### config.mk
export PLATFORM = asap7
export DESIGN_NAME = keypad_scanner
export DESIGN_NICKNAME = d
export VERILOG_FILES = /design/src/rtl/keypad_scanner.sv
export SDC_FILE = /design/constraint.sdc
export NUM_CORES = 1
export LEC_CHECK = 0
export ABC_AREA = 1
export BUFFER_PORTS_ARGS = -buffer_cell BUFx2_ASAP7_75t_R
export CAP_MARGIN = 20
export CORE_ASPECT_RATIO = 2
export CORE_UTILIZATION = 50
export CORNER = WC
export CTS_CLUSTER_SIZE = 24
export DETAILED_ROUTE_END_ITERATION = 12
export GPL_ROUTABILITY_DRIVEN = 0
export PLACE_DENSITY = 0.82
export SYNTH_ARGS = -nofsm -noshare
export SYNTH_HDL_FRONTEND = slang
export SYNTH_SLANG_ARGS = --single-unit
### constraint.sdc
# times in ps, capacitances in fF
create_clock -name gclock -period 730 [get_ports gclock]
set_input_delay 146 -clock gclock [delete_from_list [all_inputs] [get_ports gclock]]
set_output_delay 146 -clock gclock [all_outputs]
set_load 2 [all_outputs]
### src/rtl/keypad_scanner.sv
// 4x4 hex keypad scanner: strobes columns active-low, samples synchronized rows,
// debounces single presses over whole scans and shifts accepted digits into dataOut.
module keypad_scanner #(
  parameter int SCAN_DIV       = 6250,
  parameter int DEBOUNCE_SCANS = 3
) (
  input  logic        gclock,
  input  logic        greset,
  input  logic [3:0]  KeyRow,
  input  logic        clear,
  output logic [3:0]  KeyCol,
  output logic        keyValid,
  output logic [3:0]  keyCode,
  output logic [15:0] dataOut,
  output logic [1:0]  fsm_state
);

  typedef enum logic [1:0] {
    S_IDLE    = 2'd0,
    S_PRESS   = 2'd1,
    S_HELD    = 2'd2,
    S_RELEASE = 2'd3
  } state_e;

  localparam logic [15:0] DIV_LAST = 16'(SCAN_DIV - 1);
  localparam logic [3:0]  DEB_N    = 4'(DEBOUNCE_SCANS);

  logic [3:0]  row_s1_q, row_s2_q;
  logic [15:0] dwell_q;
  logic [1:0]  col_q;
  logic [3:0]  kcol_q;
  logic [15:0] map_q;
  state_e      state_q, state_d;
  logic [3:0]  cnt_q, cnt_d;
  logic [3:0]  cand_q, cand_d;
  logic        valid_q;
  logic [3:0]  code_q;
  logic [15:0] data_q;

  logic        sample, scan_end, accept;
  logic [15:0] col_bits, full_map;
  logic        is_none, is_single;
  logic [3:0]  single_idx;

  assign sample   = (dwell_q == DIV_LAST);
  assign scan_end = sample && (col_q == 2'd3);

  // Column c's sample lands on map bits 4*r+c; the last column is merged
  // combinationally so the scan can be judged on its final cycle.
  always_comb begin
    col_bits = '0;
    if (sample) begin
      for (int r = 0; r < 4; r++) begin
        col_bits[{2'(r), col_q}] = ~row_s2_q[r];
      end
    end
    full_map = map_q | col_bits;
  end

  always_comb begin
    single_idx = 4'd0;
    for (int i = 0; i < 16; i++) begin
      if (full_map[i]) single_idx = 4'(i);
    end
    is_none   = (full_map == 16'h0000);
    is_single = !is_none && ((full_map & (full_map - 16'd1)) == 16'h0000);
  end

  always_comb begin
    state_d = state_q;
    cnt_d   = cnt_q;
    cand_d  = cand_q;
    accept  = 1'b0;
    if (scan_end) begin
      case (state_q)
        S_IDLE: begin
          if (is_single) begin
            cand_d  = single_idx;
            cnt_d   = 4'd1;
            state_d = S_PRESS;
          end
        end
        S_PRESS: begin
          if (is_single && single_idx == cand_q) begin
            cnt_d = cnt_q + 4'd1;
            if (cnt_q + 4'd1 == DEB_N) begin
              accept  = 1'b1;
              state_d = S_HELD;
            end
          end else begin
            state_d = S_IDLE;
          end
        end
        S_HELD: begin
          if (is_none) begin
            cnt_d   = 4'd1;
            state_d = S_RELEASE;
          end
        end
        S_RELEASE: begin
          if (is_none) begin
            cnt_d = cnt_q + 4'd1;
            if (cnt_q + 4'd1 == DEB_N) state_d = S_IDLE;
          end else begin
            state_d = S_HELD;
          end
        end
        default: state_d = S_IDLE;
      endcase
    end
  end

  always_ff @(posedge gclock or posedge greset) begin
    if (greset) begin
      row_s1_q <= 4'b1111;
      row_s2_q <= 4'b1111;
      dwell_q  <= 16'd0;
      col_q    <= 2'd0;
      kcol_q   <= 4'b1110;
      map_q    <= 16'h0000;
      state_q  <= S_IDLE;
      cnt_q    <= 4'd0;
      cand_q   <= 4'd0;
      valid_q  <= 1'b0;
      code_q   <= 4'd0;
      data_q   <= 16'h0000;
    end else begin
      row_s1_q <= KeyRow;
      row_s2_q <= row_s1_q;
      if (sample) begin
        dwell_q <= 16'd0;
        col_q   <= col_q + 2'd1;
        kcol_q  <= {kcol_q[2:0], kcol_q[3]};
        map_q   <= scan_end ? 16'h0000 : full_map;
      end else begin
        dwell_q <= dwell_q + 16'd1;
      end
      state_q <= state_d;
      cnt_q   <= cnt_d;
      cand_q  <= cand_d;
      valid_q <= accept;
      if (accept) code_q <= cand_q;
      // Clear wins over the old contents but keeps a digit accepted on the same edge.
      if (clear) begin
        data_q <= accept ? {12'h000, cand_q} : 16'h0000;
      end else if (accept) begin
        data_q <= {data_q[11:0], cand_q};
      end
    end
  end

  assign KeyCol    = kcol_q;
  assign keyValid  = valid_q;
  assign keyCode   = code_q;
  assign dataOut   = data_q;
  assign fsm_state = state_q;

endmodule

## After elaboration in Yosys (flattened, before gate mapping)

Index checks and enable logic that the tools add are counted.

| word-level totals | value |
|---|---|
| word-level logic and storage cells | 107 |
| output and inout port bits | 27 |
| flip-flop bits (word level) | 77 |
| input port bits | 7 |

| cells by class | value |
|---|---|
| bitwise operators | 7 |
| equality and inequality tests | 13 |
| magnitude comparators | 8 |
| mux-type cells | 48 |
| add/sub/neg operators | 4 |
| reductions and logical operators | 15 |

Operator list:

| kind | count |
|---|---|
| 2-to-1 mux 16 bit | 5 |
| 2-to-1 mux 4 bit | 19 |
| bitwise mux 16 bit | 3 |
| logical NOT 16 bit | 2 |
| adder 16 x 1 -> 16 bit (second input constant) | 1 |
| bitwise AND 16 bit | 1 |
| bitwise AND 16 x 4 -> 16 bit | 1 |
| equality test 16 x 13 -> 1 bit (second input constant) | 1 |
| OR 16 bit | 1 |
| one-hot mux 4 bit (4 select lines) | 1 |
| subtractor 16 x 1 -> 16 bit (second input constant) | 1 |
| 2-to-1 mux 2 bit | 6 |
| less-than comparator 4 x 5 -> 1 bit (second input constant) | 2 |
| AND reduction 5 bit | 2 |
| 2-to-1 mux 1 bit | 9 |
| demux 1 bit (select 2 bit) | 4 |
| >= comparator 4 x 1 -> 1 bit (second input constant) | 2 |
| != test 2 bit (second input constant) | 4 |
| one-hot mux 2 bit (4 select lines) | 1 |
| logical AND 1 bit | 7 |
| equality test 2 bit (second input constant) | 3 |
| != test 3 bit (second input constant) | 2 |
| less-than comparator 2 x 5 -> 1 bit (second input constant) | 1 |
| less-than comparator 3 x 5 -> 1 bit (second input constant) | 1 |
| other kinds (12) | 15 |

## Longest topological paths before layout

| depth | value |
|---|---|
| depth after elaboration | 32 |
| depth in mapped cells | 23 |
| mapped depth without buffers | 22 |

## Worst setup path before layout

Ideal clock, no wire load.

| path | value |
|---|---|
| kind | reg2reg |
| from | reg dwell_q[2] |
| to | reg data_q[13] (netlist: dataOut[13]) |
| setup time | 37.0 ps |
| data arrival time | 771.1 ps |
| period minus slack after synthesis | 808.1 ps |
| slack | -78.1 ps |
| path buffers | 1 |
| cell stages (with the launch flop) | 21 |
| data required time | 693.0 ps |
| cells stage by stage | DFFASRHQNx1 INVx4 NOR2x2 NAND2x2 NOR2x2 NAND2x2 OAI21x1 NOR2x2 NAND3x2 NOR2x2 NAND2x2 NOR2x2 AO21x2 NAND2x2 NOR2x2 NAND3x1 AOI211x1 AOI21x1 BUFx6f NAND2x1 OAI21x1 |

| between the ends | value |
|---|---|
| word-level cells in the longest chain between the ends | 24 |
| elaborated cells between the ends (all ways) | 31 |
| classes of those cells | add/sub (1); eq/ne (2); mux (19); bitwise (2); reduce/logical (7) |

Ends and longest elaborated chain:

| item | RTL line | source |
|---|---|---|
| start: declaration | 29 | `logic [15:0] dwell_q;` |
| start signal: assignment | 136 | `dwell_q <= dwell_q + 16'd1;` |
| equality test 16 x 13 -> 1 bit * | 45 | `assign sample = (dwell_q == DIV_LAST);` |
| 2-to-1 mux 16 bit | 52 | `if (sample) begin` |
| OR 16 bit | 57 | `full_map = map_q \| col_bits;` |
| 2-to-1 mux 1 bit | 63 | `if (full_map[i]) single_idx = 4'(i);` |
| 2-to-1 mux 4 bit (14 in a row) | 63 |  |
| equality test 4 bit | 84 | `if (is_single && single_idx == cand_q) begin` |
| logical AND 1 bit | 84 |  |
| 2-to-1 mux 1 bit | 84 |  |
| 2-to-1 mux 1 bit | 75 | `case (state_q)` |
| 2-to-1 mux 1 bit * | 74 | `if (scan_end) begin` |
| nonzero test 2 bit (no line) * | - |  |
| end signal: assignment | 145 | `data_q <= accept ? {12'h000, cand_q} : 16'h0000;` |
| end signal: assignment | 147 | `data_q <= {data_q[11:0], cand_q};` |
| end: declaration | 38 | `logic [15:0] data_q;` |

Mark *: on every way between the ends. The rest lies on a longest branch, timed or not.
A chain may end at the register's enable or synchronous reset.

## Final worst setup path

| path | value |
|---|---|
| from | reg dwell_q[15] |
| to | reg cnt_q[0] |

| between the ends | value |
|---|---|
| word-level cells in the longest chain between the ends | 22 |
| elaborated cells between the ends (all ways) | 32 |
| classes of those cells | add/sub (1); eq/ne (6); mux (16); bitwise (2); reduce/logical (7) |

Ends and longest elaborated chain:

| item | RTL line | source |
|---|---|---|
| equality test 16 x 13 -> 1 bit * | 45 |  |
| 2-to-1 mux 16 bit | 52 |  |
| OR 16 bit | 57 |  |
| 2-to-1 mux 1 bit | 63 |  |
| 2-to-1 mux 4 bit (14 in a row) | 63 |  |
| equality test 4 bit | 84 |  |
| logical AND 1 bit | 84 |  |
| != test 2 bit (no line) | - |  |
| AND reduction 5 bit (no line) * | - |  |
| end signal: assignment | 139 | `cnt_q <= cnt_d;` |
| end: declaration | 34 | `logic [3:0] cnt_q, cnt_d;` |

Marks and branches as above.

==> metrics.md <==
| Metric | Value |
|---|---|
| Async SR Flop Fraction | 100% |
| Fin util | about two thirds |
| Final wirelength | around 1500 µm |
| CTS Buf Count | 9 |
| Multi-input gate area | 39.8 µm² |
| Synth top area cells | DFFASRHQNx1 39%, OAI21x1 9.0%, NAND2x1 8.2%, NOR2x1 6.4%, INVx1 6.2% |
| Initial core utilization | between 50% and 60% |
| Power Total | roughly 0.13 mW |
| Worst endpoint required time | approximately 790 ps |
| Number of H-tree levels | 3 |
| Highest clock rate | roughly 1300 MHz |
| Fin. Hold Viols | 0 |
| Min-delay worst type | primary input to flip-flop |
| Cells after synthesis | 565 |
| WL/cell | 1.57 µm |
| # rows | 63 |
| Sw power | 0.0387 mW |
| Post-synthesis simple-gate area fraction | between 30 and 40% |
| Synth unique cells | 35 |
| CP Class | flip-flop to flip-flop |
| CP cell instances | NAND2x2 -> INVx3 -> NAND2x2 -> NOR2x2 -> NAND2x2 -> OAI21x1 -> NOR2x2 -> INVx1 -> NOR2x1 -> NAND2x2 -> NAND2x1 -> OAI21x1 -> NOR2x2 -> NAND2x2 -> NOR2x2 -> NAND3x1 -> BUFx2 -> BUFx3 -> NOR2x2 -> NOR2x2 -> OR2x6 -> OAI21x1 |
| Area Growth Syn to Fin | 27.6% |
| RSZ-0062 raised after global routing | true |
| Slowest cell on crit path | DFFASRHQNx1 |
| Sequential share of power | a little over two fifths |
| Complex-gate fraction of the synthesized area | 16.6% |
| Fin nets | roughly 800 |
| CP Capture Type | flip-flop |
| Post-route ant nets | 0 |
| Int Pwr | ~0.093 mW |
| Global-route wire length before repair | approximately 2400 µm |
| Worst path most repeated cell | NOR2x2 |
| PD cells | between 1000 and 1500 nW/µm² |
| Slack of the worst reg-to-reg path | -39 ps |
| Die width | 10.7 µm |
| DR DRC count | 0 |
| DRT iter0 DRCs | 43 |
| Clock root buffer | BUFx4 |
| Post-synthesis xor/xnor area fraction | approximately 3% |
| Vias in the first global route | roughly 5400 |
| Critical path launch point type | flip-flop |
| Final Cycle Share | 105% |
| Ant diodes | 0 |
| Final WS setup | -38.8 ps |
| Slew Viols, Final | 0 |
| Slew @ Worst Pin | 206 ps |
| Post-synth top area cell | DFFASRHQNx1 |
| CTS tree | built |
| Seq/Total Area, Yosys | 39.0% |
| MaxCap Viol Count | 0 |
| Reg area | between 20 and 30 µm² |
| Final setup fails | 26 |
| VDD IR max | between 0.0006 and 0.0007 V |
| Worst skew pair latency | just over 90 ps |
| Die Y | ~19 µm |
| Yosys Warn Count | 1 |
| Core area | 146 µm² |
| CP max stage delay | between 100 and 150 ps |
| Critical path arrival | around 830 ps |
| All-layer global routing usage | between 9 and 10% |
| First-pass DRT Iterations | 3 |
| Die ar. | between 200 and 250 µm² |
| Leakage power | approximately 1300 nW |
| Synth Flop Type | DFFASRHQNx1 |
| DP HPWL | around 1200 µm |
| Area share of fa/ha/maj cells after synthesis | less than 1% |
| Cts hold-fix bufs | 0 |
| Clock power share | approximately half |
| Port Buf Inserts | 33 |
| Final instance area | approximately 96 µm² |
| # IOs | 34 |
| Failing checks | negative setup slack |
| CTS clk-pin slew, worst paths | between 30 and 40 ps |
| Grt total ovfl | 0 |
| Main combinational cell family by area after synthesis | simple AND/OR/NAND/NOR gates |
| Fin crit period | about 770 ps |
| Hold WS | about 51 ps |
| Combinational share of power | 6.9% |
| Num Clock Sinks | 77 |
| Total number of vias | between 5000 and 6000 |
| Number of synthesized register bits | between 70 and 80 |
| # fillers | 670 |
| Switching share of power | 29.1% |
| Proportion of layout cells with a drive suffix above 1 | roughly 33% |
| Avg Cell Area, Syn | ~0.13 µm² |
| Status | complete, but fails checks |
| Worst-case clock skew | slightly above 7 ps |
| Largest net degree at the start of global routing | 41 |
| Critical path peak fanout | 7 |
| Slew headroom | 35.5% |
| Vias per cell | 5.73 |
| Top-area cell type share of the netlist area | 39.0% |
| Clk buf depth | 2 |
| Post-DP Area | 91.3 µm² |
| Post-synthesis cell area | ~75 µm² |
-- what timing repair did --
action / in CTS / in global routing
setup buffers: 11 / 7
endpoints found under the setup margin: 29 / 31
pin swaps: 8 / 6
resized for setup: 14 / 9
-- per-stage QoR --
| stage | worst slack, ps | TNS, ps | cells |
|---|---|---|---|
| finish | -38.8 | -685 | 926 |
| CTS | -26.3 | -485 | 919 |
| global placement | -8.37 | -20.7 | 893 |
| detailed placement | -21.7 | -444 | 893 |
| global route | -63.3 | -1486 | 926 |
| floorplan | -76.4 | -1313 | 641 |
-- cells in the final DEF, fill, tap and decap left out, types with 12 or more instances in the layout --
cell type | synthesis | routed
OAI21x1 | 58 | 58
NOR2x2 | 10 | 12
NOR2x1 | 55 | 53
AOI21x1 | 23 | 23
AND3x1 | 21 | 20
NAND2x1 | 70 | 66
AO21x1 | 16 | 16
AND2x2 | 13 | 13
OA21x2 | 12 | 12
NOR3x1 | 12 | 12
INVx1 | 106 | 102
XOR2x2 | 13 | 13
BUFx3 | 3 | 19
TIEHIx1 | 1 | 77
NAND2x2 | 18 | 22
DFFASRHQNx1 | 77 | 77
BUFx2 | 8 | 130
-- state kept, by name, indices dropped and copies added (netlist names) --
signal	flops
keyValid	1
keyCode	4
cand_q	4
KeyCol	4
map_q	16
cnt_q	4
fsm_state	2
dwell_q	16
row_s2_q	4
dataOut	16
row_s1_q	4
col_q	2
-- worst max-delay path, delay by kind of cell (launching register included) --
kind                   cells  cell delay, ps
AO/OA/AOI/OAI              3              88
buffers and inverters      4             101
flip-flops                 1             117
AND/OR/NAND/NOR           15             424
-- cell families (layout without fill, tap and decap cells) --
group,after synthesis,in the layout
DFF,77,77
AOI/OAI and AO/OA,112,112
adders and majority gates,2,2
other,1,77
buffers and inverters,126,285
and+or+nand+nor,233,233
xor gates and xnor gates,14,14
-- cell type report --
| type | count | area share, % |
|---|---|---|
| sequential | 77 | 30.5 |
| clock buffer | 13 | 1.75 |
| multi-input combinational | 361 | 41.6 |
| timing repair buffer | 158 | 13.2 |
| clock inverter | 2 | 0.168 |
| tie | 77 | 3.52 |
| tap | 126 | 3.84 |
| inverter | 112 | 5.37 |
-- per-layer routing --
layer | vias up | global-route usage [%] | wire length (µm)
M4 | 40 | 2.00 | 86
M7 | - | 0 | 0
M1 | 2146 | - | -
M2 | 2921 | 14.5 | 391
M5 | 0 | 2.90 | 53
M3 | 199 | 23.8 | 919
M6 | 0 | 0 | 0
-- power groups by stage --
stage          Clock (mW)  Combinational [mW]  Sequential (mW)
5_1_grt            0.0702             0.00986           0.0572
3_3_place_gp            0             0.00789           0.0589
2_1_floorplan           0             0.00678           0.0589
6_report           0.0666             0.00921           0.0572
3_5_place_dp            0             0.00800           0.0589
4_1_cts            0.0673             0.00878           0.0572
-- cells in the mapped netlist (2+ instances only) --
| library cell | count |
|---|---|
| INVx1 | 106 |
| DFFASRHQNx1 | 77 |
| NAND2x1 | 70 |
| OAI21x1 | 58 |
| NOR2x1 | 55 |
| AOI21x1 | 23 |
| AND3x1 | 21 |
| NAND2x2 | 18 |
| AO21x1 | 16 |
| AND2x2 | 13 |
| XOR2x2 | 13 |
| NOR3x1 | 12 |
| OA21x2 | 12 |
| OR3x1 | 11 |
| NAND3x1 | 10 |
| NOR2x2 | 10 |
| BUFx2 | 8 |
| AND4x1 | 3 |
| AND5x1 | 3 |
| BUFx3 | 3 |
| INVx2 | 3 |
| OR4x1 | 3 |
| BUFx6f | 2 |
| INVx4 | 2 |
| MAJx2 | 2 |
| NAND3x2 | 2 |
-- worst paths after layout --
check,from,to,depth (start not counted)
setup / recovery,dwell_q[15],cnt_q[0],22
hold / removal,KeyRow[3],row_s1_q[3],1
setup reg to reg,dwell_q[15],cnt_q[0],22
hold reg to reg,row_s1_q[0],row_s2_q[0],1
max in group asynchronous,greset,cand_q[2],3
min in group asynchronous,greset,dwell_q[6],2
Power figures use the tool's default switching activity.
